## src/rtl/noc_params.sv

```systemverilog
// Shared router parameters: port/VC counts, derived index widths and port names.
package noc_params;

    localparam int PORT_NUM  = 5;
    localparam int VC_NUM    = 2;
    localparam int PORT_SIZE = $clog2(PORT_NUM);
    localparam int VC_SIZE   = $clog2(VC_NUM);

    typedef enum logic [PORT_SIZE-1:0] {
        LOCAL,
        NORTH,
        SOUTH,
        WEST,
        EAST
    } port_t;

endpackage

```

## src/rtl/rr_arbiter_upd.sv

```systemverilog
// Round-robin arbiter with a combinational one-hot grant. The priority pointer
// moves one past the winner only when update_en is high, so a requester that
// wins here but loses further downstream keeps its priority.
module rr_arbiter_upd #(
    parameter int  AGENTS = 2,
    localparam int IDX_W  = (AGENTS > 1) ? $clog2(AGENTS) : 1
) (
    input  logic              clk,
    input  logic              rst,
    input  logic [AGENTS-1:0] req,
    input  logic              update_en,
    output logic [AGENTS-1:0] gnt,
    output logic [IDX_W-1:0]  gnt_idx,
    output logic              gnt_valid
);

    logic [IDX_W-1:0] ptr;
    logic [IDX_W-1:0] cand_idx;

    // Scan from the farthest candidate back to ptr so the nearest request wins.
    always_comb begin
        gnt       = '0;
        gnt_idx   = '0;
        gnt_valid = 1'b0;
        cand_idx  = '0;
        for (int k = AGENTS - 1; k >= 0; k--) begin
            cand_idx = IDX_W'((int'(ptr) + k) % AGENTS);
            if (req[cand_idx]) begin
                gnt_valid = 1'b1;
                gnt_idx   = cand_idx;
            end
        end
        if (gnt_valid) begin
            gnt[gnt_idx] = 1'b1;
        end
    end

    // Advance the priority pointer past the winner, wrapping at the last agent.
    always_ff @(posedge clk) begin
        if (!rst) begin
            ptr <= '0;
        end else if (update_en && gnt_valid) begin
            ptr <= (gnt_idx == IDX_W'(AGENTS - 1)) ? '0 : gnt_idx + IDX_W'(1);
        end
    end

endmodule

```

## src/rtl/switch_allocator.sv

```systemverilog
// Separable input-first switch allocator. Stage 1 picks one eligible VC per
// input, stage 2 picks one input per output; grants are registered.
// Optional packet locking of outputs is enabled by defining SA_PACKET_LOCK_EN.
module switch_allocator
    import noc_params::*;
(
    input  logic                                          clk,
    input  logic                                          rst,
    input  logic [PORT_NUM-1:0][VC_NUM-1:0]                request_i,
    input  logic [PORT_NUM-1:0][VC_NUM-1:0][PORT_SIZE-1:0] out_port_i,
    input  logic [PORT_NUM-1:0][VC_NUM-1:0]                credit_avail_i,
    input  logic [PORT_NUM-1:0][VC_NUM-1:0]                tail_i,
    output logic [PORT_NUM-1:0]                            in_grant_o,
    output logic [PORT_NUM-1:0][VC_SIZE-1:0]               in_vc_sel_o,
    output logic [PORT_NUM-1:0]                            xbar_valid_o,
    output logic [PORT_NUM-1:0][PORT_SIZE-1:0]             xbar_sel_o
);

    logic [PORT_NUM-1:0][VC_NUM-1:0]    elig;
    logic [PORT_NUM-1:0][VC_NUM-1:0]    s1_req;
    logic [PORT_NUM-1:0][VC_NUM-1:0]    s1_gnt;
    logic [PORT_NUM-1:0][VC_SIZE-1:0]   s1_idx;
    logic [PORT_NUM-1:0]                s1_valid;
    logic [PORT_NUM-1:0][PORT_SIZE-1:0] tgt;
    logic [PORT_NUM-1:0][PORT_NUM-1:0]  s2_req;   // [output][input]
    logic [PORT_NUM-1:0][PORT_NUM-1:0]  s2_gnt;   // [output][input]
    logic [PORT_NUM-1:0][PORT_SIZE-1:0] s2_idx;
    logic [PORT_NUM-1:0]                s2_valid;
    logic [PORT_NUM-1:0]                fin_gnt;

    // A VC competes only with a flit, a downstream credit and a real output port.
    always_comb begin
        elig = '0;
        for (int i = 0; i < PORT_NUM; i++) begin
            for (int v = 0; v < VC_NUM; v++) begin
                elig[i][v] = request_i[i][v] & credit_avail_i[i][v] &
                             ({1'b0, out_port_i[i][v]} < (PORT_SIZE + 1)'(PORT_NUM));
            end
        end
    end

`ifdef SA_PACKET_LOCK_EN
    logic [PORT_NUM-1:0]                lock_valid;
    logic [PORT_NUM-1:0][PORT_SIZE-1:0] lock_in;
    logic [PORT_NUM-1:0][VC_SIZE-1:0]   lock_vc;
    logic [PORT_NUM-1:0][VC_NUM-1:0]    owns;
    logic [PORT_NUM-1:0][VC_NUM-1:0]    allowed;
    logic [PORT_NUM-1:0]                tail_w;

    // Mask requests to locked outputs from non-owners; an owning VC that is
    // eligible pre-empts the other VCs of its input.
    always_comb begin
        owns    = '0;
        allowed = elig;
        s1_req  = '0;
        for (int i = 0; i < PORT_NUM; i++) begin
            for (int v = 0; v < VC_NUM; v++) begin
                for (int o = 0; o < PORT_NUM; o++) begin
                    if (lock_valid[o] && lock_in[o] == PORT_SIZE'(i) &&
                        lock_vc[o] == VC_SIZE'(v)) begin
                        owns[i][v] = 1'b1;
                    end else if (lock_valid[o] && out_port_i[i][v] == PORT_SIZE'(o)) begin
                        allowed[i][v] = 1'b0;
                    end
                end
            end
            s1_req[i] = (|(allowed[i] & owns[i])) ? (allowed[i] & owns[i]) : allowed[i];
            tail_w[i] = |(tail_i[i] & s1_gnt[i]);
        end
    end

    // Lock an output on a non-tail grant; release when the owner sends its tail.
    always_ff @(posedge clk) begin
        if (!rst) begin
            lock_valid <= '0;
            lock_in    <= '0;
            lock_vc    <= '0;
        end else begin
            for (int o = 0; o < PORT_NUM; o++) begin
                if (s2_valid[o]) begin
                    lock_valid[o] <= !tail_w[s2_idx[o]];
                    lock_in[o]    <= s2_idx[o];
                    lock_vc[o]    <= s1_idx[s2_idx[o]];
                end else if (lock_valid[o] && fin_gnt[lock_in[o]] &&
                             s1_idx[lock_in[o]] == lock_vc[o] && tail_w[lock_in[o]]) begin
                    lock_valid[o] <= 1'b0;
                end
            end
        end
    end
`else
    logic unused_tail;
    assign unused_tail = ^{tail_i, s1_gnt};
    assign s1_req      = elig;
`endif

    for (genvar i = 0; i < PORT_NUM; i++) begin : g_vc_arb
        rr_arbiter_upd #(.AGENTS(VC_NUM)) u_vc_arb (
            .clk       (clk),
            .rst       (rst),
            .req       (s1_req[i]),
            .update_en (fin_gnt[i]),
            .gnt       (s1_gnt[i]),
            .gnt_idx   (s1_idx[i]),
            .gnt_valid (s1_valid[i])
        );
    end

    // Route each stage-1 winner's request to the output its VC targets.
    always_comb begin
        tgt    = '0;
        s2_req = '0;
        for (int i = 0; i < PORT_NUM; i++) begin
            tgt[i] = out_port_i[i][s1_idx[i]];
            for (int o = 0; o < PORT_NUM; o++) begin
                s2_req[o][i] = s1_valid[i] && (tgt[i] == PORT_SIZE'(o));
            end
        end
    end

    for (genvar o = 0; o < PORT_NUM; o++) begin : g_port_arb
        rr_arbiter_upd #(.AGENTS(PORT_NUM)) u_port_arb (
            .clk       (clk),
            .rst       (rst),
            .req       (s2_req[o]),
            .update_en (s2_valid[o]),
            .gnt       (s2_gnt[o]),
            .gnt_idx   (s2_idx[o]),
            .gnt_valid (s2_valid[o])
        );
    end

    // An input is finally granted when it wins at the output it asked for.
    always_comb begin
        fin_gnt = '0;
        for (int o = 0; o < PORT_NUM; o++) begin
            fin_gnt = fin_gnt | s2_gnt[o];
        end
    end

    // Register the allocation; unused select fields are zeroed.
    always_ff @(posedge clk) begin
        if (!rst) begin
            in_grant_o   <= '0;
            in_vc_sel_o  <= '0;
            xbar_valid_o <= '0;
            xbar_sel_o   <= '0;
        end else begin
            in_grant_o   <= fin_gnt;
            xbar_valid_o <= s2_valid;
            for (int i = 0; i < PORT_NUM; i++) begin
                in_vc_sel_o[i] <= fin_gnt[i] ? s1_idx[i] : '0;
                xbar_sel_o[i]  <= s2_valid[i] ? s2_idx[i] : '0;
            end
        end
    end

endmodule

```

## config.mk

```make
export PLATFORM = ihp-sg13g2
export DESIGN_NAME = switch_allocator
export DESIGN_NICKNAME = d
export VERILOG_FILES = /design/src/rtl/noc_params.sv /design/src/rtl/rr_arbiter_upd.sv /design/src/rtl/switch_allocator.sv
export SDC_FILE = /design/constraint.sdc
export NUM_CORES = 1
export LEC_CHECK = 0
export BUFFER_PORTS_ARGS = -buffer_cell sg13g2_buf_4
export CELL_PAD_IN_SITES_DETAIL_PLACEMENT = 1
export CELL_PAD_IN_SITES_GLOBAL_PLACEMENT = 1
export CORE_ASPECT_RATIO = 2
export CORE_MARGIN = 20
export CORE_UTILIZATION = 41
export DETAILED_ROUTE_END_ITERATION = 6
export GPL_ROUTABILITY_DRIVEN = 0
export GPL_TIMING_DRIVEN = 1
export PLACE_DENSITY_LB_ADDON = 0.1
export SYNTH_ARGS = -nofsm -noshare
export SYNTH_HDL_FRONTEND = slang
export SYNTH_SLANG_ARGS = --single-unit
```

## constraint.sdc

```tcl
create_clock -name clk -period 2 [get_ports clk]
set_input_delay 0.3 -clock clk [delete_from_list [all_inputs] [get_ports clk]]
set_output_delay 0.3 -clock clk [all_outputs]
set_load 0.05 [all_outputs]
```

==> out/metrics.cfg, run 1 <==
[critical_path]
crit_buf_inv = 6
cp_common_cell = o21ai_1
start_kind = input port
reg2reg_to = g_vc_arb[1].u_vc_arb.ptr
cp-end-kind = register
r2r_setup_slack_ns = -0.87
cp-endpoint = g_vc_arb[1].u_vc_arb.ptr
path_class = in2reg
path_cells = buf_16 -> o21ai_1 -> nand4_1 -> buf_4 -> buf_8 -> buf_8 -> a22oi_1 -> o21ai_1 -> or4_1 -> a221oi_1 -> o21ai_1 -> and2_1 -> a22oi_1 -> buf_2 -> nand4_1 -> buf_4 -> o21ai_1 -> nor2_2
critPathMaxFanout = 3
crit_required_ns = 2.07
rr_worst_depth = 17
slowest_delay_ns = 0.29
cp-startpoint = out_port_i[0]
r2r_start = g_vc_arb[0].u_vc_arb.ptr
crit_cells = 18
critical-path-slowest-cell = or4_1
cp_data_arrival_time_ns = 3.04
crit_family = compound AO/OA/AOI/OAI gates

[routing]
detail-route-antenna-nets = 0
vias = 12800
first_pass_iters = 5
drcViolationCount = 0
routed_via_density = 7.55
drtIter0Drc = 1707
routed_wl_mm = 66.5
wire_per_inst_um = 39.3

[synthesis]
synth.distinct_cells = 34
synth_area_sq_um = 11500
synth_ff_type = dfrbpq_1
yosysWarnings = 1
synth_seq_cells = 50
yosysSeqAreaShare_pct = 21.3
postSynthCellCount = 1010
synth_area_per_cell_sq_um = 11.4

[die]
die_width_um = 158
ios = 92
core_sq_um = 27200
die_h_um = 277
num_rows = 61
taps = 0
die_area_sq_um = 43900
initial_core_util_pct = 42.2

[placed_design]
pre_cts_slack_ns = -0.844
portBuffers = 81
hpwlAfterDp_mm = 38.2

[grt]
grt_remaining_overflow = 0
grt_start_max_net_pins = 9
antenna_found_initial = 0
grt_pass1_wl_mm = 81.3
grt_pass1_vias = 10600
gr-usage-all-layers_pct = 16.6

[power]
seqPwrFrac_pct = 19.1
p_clk_share_pct = 6.7
p_leak_nw = 420
p_comb_share_pct = 74.2
powerDensity_nw_per_um2 = 544
switching_share_pct = 48.1
ir_worst_vdd_mv = 8.93
p_int_mw = 5.35
p_switching_mw = 4.95

[cells_and_area]
nets = 1750
final_cell_mix = buf_1 (454), nor2_1 (116), buf_2 (108)
syn_to_final_growth_pct = 64.5
fin_util_pct = 69.5
final_common_cell = buf_1
n_antenna_cell = 0
drive_gt1_share_pct = 23.3

[clock_network]
clk_pin_slew_ns = 0.04
cts_root_buf = buf_8
htree_levels = 3
cts_buffer_depth = 2
numCtsBuffers = 9
cts_tree = done
clk_latency_ns = 0.20
clock_sinks = 50

[sta]
fanout_violations = 0
layout_setup_ws_ns = -0.971
min_period_over_period_pct = 149
slew_headroom_pct = 85.4
slew_violations = 0
setup_viol = 50
worstMarginPinSlew_ns = 0.366
hold_violations = 0
min_period_ns = 2.97
clock.fmax_mhz = 337
fin_worst_skew_ns = 0.0140
fin_setup_tns_ns = -24.36
rsz0062_at_grt = yes

[hold_path]
holdPathStages = 2
worstHoldPathType = in2reg

[outcome]
status = finished with violations
violations = negative setup slack

[run]
timing.max_cap.violations = 0

power by group through the flow:
stage / Combinational, mW / Sequential [mW] / Clock (mW)
final: 7.64 / 1.96 / 0.694
after global routing: 7.97 / 1.98 / 0.723
after CTS: 6.04 / 1.94 / 0.649
after detailed placement: 5.34 / 1.94 / 0
after global placement: 5.18 / 1.93 / 0
after floorplan: 2.78 / 2.13 / 0
layout make-up:
type | instances | area (sq um)
multi-input combinational | 826 | 8730
fill | 2090 | 8300
timing repair buffer | 702 | 6860
sequential | 50 | 2460
tie | 50 | 363
inverter | 49 | 278
clock buffer | 9 | 212
clock inverter | 6 | 32.7
routing by layer:
layer	wire [um]	GRT usage (%)	vias to the layer above
Metal1	-	-	5019
Metal2	30100	48.2	6059
Metal3	19900	16.7	1657
Metal4	16300	6.75	46
Metal5	150	0	-
state kept, by name, summed over array words and instances, names as in the netlist:
register                   flops
g_port_arb.u_port_arb.ptr     15
g_vc_arb.u_vc_arb.ptr          5
in_grant_o                     5
in_vc_sel_o                    5
xbar_sel_o                    15
xbar_valid_o                   5
stage by stage:
stage / std cells / area [sq um] / hold slack (ns) / power (mW)
2_1_floorplan: 1059 / 12000 / 0.297 / 4.91
3_3_place_gp: 1558 / 16500 / 0.370 / 7.11
3_5_place_dp: 1558 / 16500 / 0.387 / 7.28
4_1_cts: 1651 / 18100 / 0.297 / 8.63
5_1_grt: 1692 / 18900 / 0.324 / 10.7
6_report: 1692 / 18900 / 0.330 / 10.3
worst min-delay path by stage:
stage / startpoint / to / slack, ns
6_report: rst / in_grant_o[0] / 0.33
5_1_grt: rst / in_grant_o[0] / 0.32
4_1_cts: request_i[3] / in_vc_sel_o[1] / 0.30
3_5_place_dp: g_port_arb[2].u_port_arb.ptr[2] / g_port_arb[2].u_port_arb.ptr[2] / 0.39
3_3_place_gp: g_vc_arb[4].u_vc_arb.ptr / g_vc_arb[4].u_vc_arb.ptr / 0.37
2_1_floorplan: g_vc_arb[4].u_vc_arb.ptr / g_vc_arb[4].u_vc_arb.ptr / 0.30
synthesized netlist by cell type (all sizes together) (32+ instances only):
cell / n / area [sq um]
nor2b: 32 / 294
a221oi: 58 / 842
nor2: 144 / 1050
dfrbpq: 50 / 2450
nor3: 39 / 354
nor4: 39 / 490
nand2: 103 / 758
buf: 84 / 680
a21oi: 75 / 708
a22oi: 42 / 456
o21ai: 90 / 816
inv: 49 / 267
cell families (layout without fill, tap and decap cells):
logic type	after synthesis	after routing	synth area share [%]
AO/OA/AOI/OAI	285	285	26.7
XOR/XNOR	3	3	0.379
buffers and inverters	133	766	8.23
flip-flops	50	50	21.3
multiplexers	11	11	1.91
other	1	50	0.0631
AND/OR/NAND/NOR	527	527	41.4
what timing repair did:
action,CTS,global route
cloned,0,0
setup buffers,96,66
hold buffers,0,0
endpoints found under the setup margin,42,50
resized for setup,128,112
hold endpoints to repair,0,0
pin swaps,97,65
No activity file was read; power rests on OpenSTA's default activity.
==> run 2, diff against run 1 <==
ABC_CLOCK_PERIOD_IN_PS = 2000   (was not set)
CTS_CLUSTER_SIZE = 8   (was not set)
REMOVE_ABC_BUFFERS = 1   (was not set)
==> out/metrics.cfg, run 2 (synthesis results as in run 1) <==
[grt]
gr-usage-all-layers_pct = 18.0  ; +1.4 points
grt_start_max_net_pins = 9  ; unchanged
grt_pass1_vias = 11100  ; +4.5%
grt_remaining_overflow = 0  ; unchanged
antenna_found_initial = 0  ; unchanged
grt_pass1_wl_mm = 87.1  ; +7.1%

[cells_and_area]
final_area_sq_um = 19300  ; +1.7%
drive_gt1_share_pct = 23.8  ; +0.50 points
multiInputGateArea_sq_um = 8730  ; about the same
final_cell_mix = buf_1 (488), buf_2 (119), nor2_1 (103)
syn_to_final_growth_pct = 67.4
nets = 1790  ; +2.3%
fill_cells = 2097  ; +0.33%
ff_latch_area_sq_um = 2450  ; about the same
layoutNonFillerInstCount = 1732  ; +2.4%
final_common_cell = buf_1
fin_util_pct = 70.7  ; +1.2 points
n_antenna_cell = 0  ; unchanged
top_regs = g_port_arb.u_port_arb.ptr x15, xbar_sel_o x15

[sta]
hold_violations = 0  ; unchanged
min_period_over_period_pct = 138  ; -10 points
fanout_violations = 0  ; unchanged
layout_setup_ws_ns = -0.762  ; +0.209 ns
slew_violations = 0  ; unchanged
setup_viol = 50  ; unchanged
rsz0062_at_grt = yes
clock.fmax_mhz = 362  ; +7.6%
fin_worst_skew_ns = 0.0139  ; -0.0000895 ns
worstMarginPinSlew_ns = 0.433  ; +0.0676 ns
min_period_ns = 2.76  ; -0.209 ns
slew_headroom_pct = 82.7  ; -2.7 points

[hold_path]
holdPathStages = 2  ; unchanged
holdPathEnd = in_grant_o[0]
min-delay-start = rst
worstHoldPathType = in2reg

[clock_network]
cts_buffer_depth = 2  ; unchanged
clock_sinks = 50  ; unchanged
clk_pin_slew_ns = 0.05  ; about the same
clk_latency_ns = 0.20  ; about the same
cts_root_buf = buf_8
cts_tree = done
numCtsBuffers = 9  ; unchanged
htree_levels = 3  ; unchanged

[die]
initial_core_util_pct = 42.2  ; unchanged
die_area_sq_um = 43900  ; unchanged
ios = 92  ; unchanged
taps = 0  ; unchanged
die_width_um = 158  ; unchanged
core_sq_um = 27200  ; unchanged
num_rows = 61  ; unchanged
die_h_um = 277  ; unchanged

[power]
power_mw = 10.6  ; +2.6%
p_leak_nw = 394  ; -6.1%
ir_worst_vdd_mv = 12.6  ; +41%
powerDensity_nw_per_um2 = 549  ; +0.89%

[critical_path]
cp_data_arrival_time_ns = 2.84  ; -0.20 ns
rr_worst_depth = 14  ; -3
r2r_setup_slack_ns = -0.76  ; +0.11 ns
path_class = in2reg
crit_required_ns = 2.08  ; about the same
start_kind = input port
reg2reg_to = g_vc_arb[0].u_vc_arb.ptr
cp-end-kind = register
r2r_start = g_port_arb[3].u_port_arb.ptr[0]
critPathMaxFanout = 5  ; +2

[routing]
routed_via_density = 7.60  ; +0.60%
drtIter0Drc = 1826  ; +7.0%
vias = 13200  ; +3.0%
wire_per_inst_um = 41.5  ; +5.7%
routed_wl_mm = 71.9  ; +8.2%
first_pass_iters = 5  ; unchanged
drcViolationCount = 0  ; unchanged
detail-route-antenna-nets = 0  ; unchanged

[placed_design]
place_area_sq_um = 16500  ; -0.19%
hpwlAfterDp_mm = 39.7  ; +3.9%
pre_cts_slack_ns = -0.675  ; +0.169 ns
portBuffers = 81  ; unchanged
placed_cells_incl_taps = 1568  ; +0.64%

[outcome]
violations = negative setup slack
status = finished with violations

[run]
timing.max_cap.violations = 0  ; unchanged

-- run 2: cell types whose count changed in the layout (fill, tap and decap cells not counted), sizes merged --
cell / change
buf: +40
-- run 2: layout make-up --
cell class / count / area share [%]
flip-flops and latches: 50 / 12.8
inverters: 49 / 1.44
clock inverters: 6 / 0.170
tie cells: 50 / 1.89
repair buffers: 742 / 37.3
clock buffers: 9 / 1.10
multi-input cells: 826 / 45.3
-- run 2: worst max path at each step --
stage,startpoint,to,slack (ns),cells past startpoint
4_1_cts,out_port_i[3],g_vc_arb[2].u_vc_arb.ptr,-0.32,20
3_5_place_dp,out_port_i[0],g_vc_arb[0].u_vc_arb.ptr,-0.67,17
3_3_place_gp,out_port_i[3],g_vc_arb[2].u_vc_arb.ptr,-0.64,16
5_1_grt,out_port_i[10],g_vc_arb[1].u_vc_arb.ptr,-0.79,29
2_1_floorplan,out_port_i[0],g_vc_arb[0].u_vc_arb.ptr,-0.57,12
6_report,out_port_i[10],g_vc_arb[0].u_vc_arb.ptr,-0.76,19
-- run 2: critical path: stages --
cell	delay, ns
buf_16	0.06
o21ai_1	0.11
buf_2	0.11
buf_2	0.09
nand2_2	0.07
buf_8	0.09
buf_1	0.07
a221oi_1	0.34
nor4_2	0.15
buf_1	0.12
a221oi_1	0.23
o21ai_1	0.15
a21oi_2	0.09
nor2b_2	0.15
nor3_2	0.07
a22oi_1	0.19
nand4_1	0.17
buf_4	0.13
mux2_1	0.14
-- run 2: metrics by stage --
step	hold slack [ns]	TNS, ns
global route	0.328	-24.38
global placement	0.303	-16.99
finish	0.347	-22.67
floorplan	0.297	-12.17
detailed placement	0.315	-19.44
CTS	0.329	-5.96
-- run 2: timing repair --
item                                    in CTS  in global routing
gates resized for setup                    140                128
setup buffers                              141                 65
endpoints found under the setup margin      49                 50
pin swaps                                  102                 85
hold buffers                                 0                  0
endpoints found under the hold margin        0                  0
-- run 2: layer usage --
| layer | track usage, % | wire (um) | up-vias |
|---|---|---|---|
| Metal5 | 0 | 126 | - |
| Metal4 | 9.21 | 19300 | 63 |
| Metal3 | 17.5 | 20800 | 1764 |
| Metal2 | 51.2 | 31700 | 6223 |
| Metal1 | - | - | 5112 |
-- run 2: power by group --
group | total (mW) | internal, mW | switching, mW
logic | 7.90 | 3.22 | 4.68
registers | 1.96 | 1.80 | 0.156
clock network | 0.703 | 0.342 | 0.361
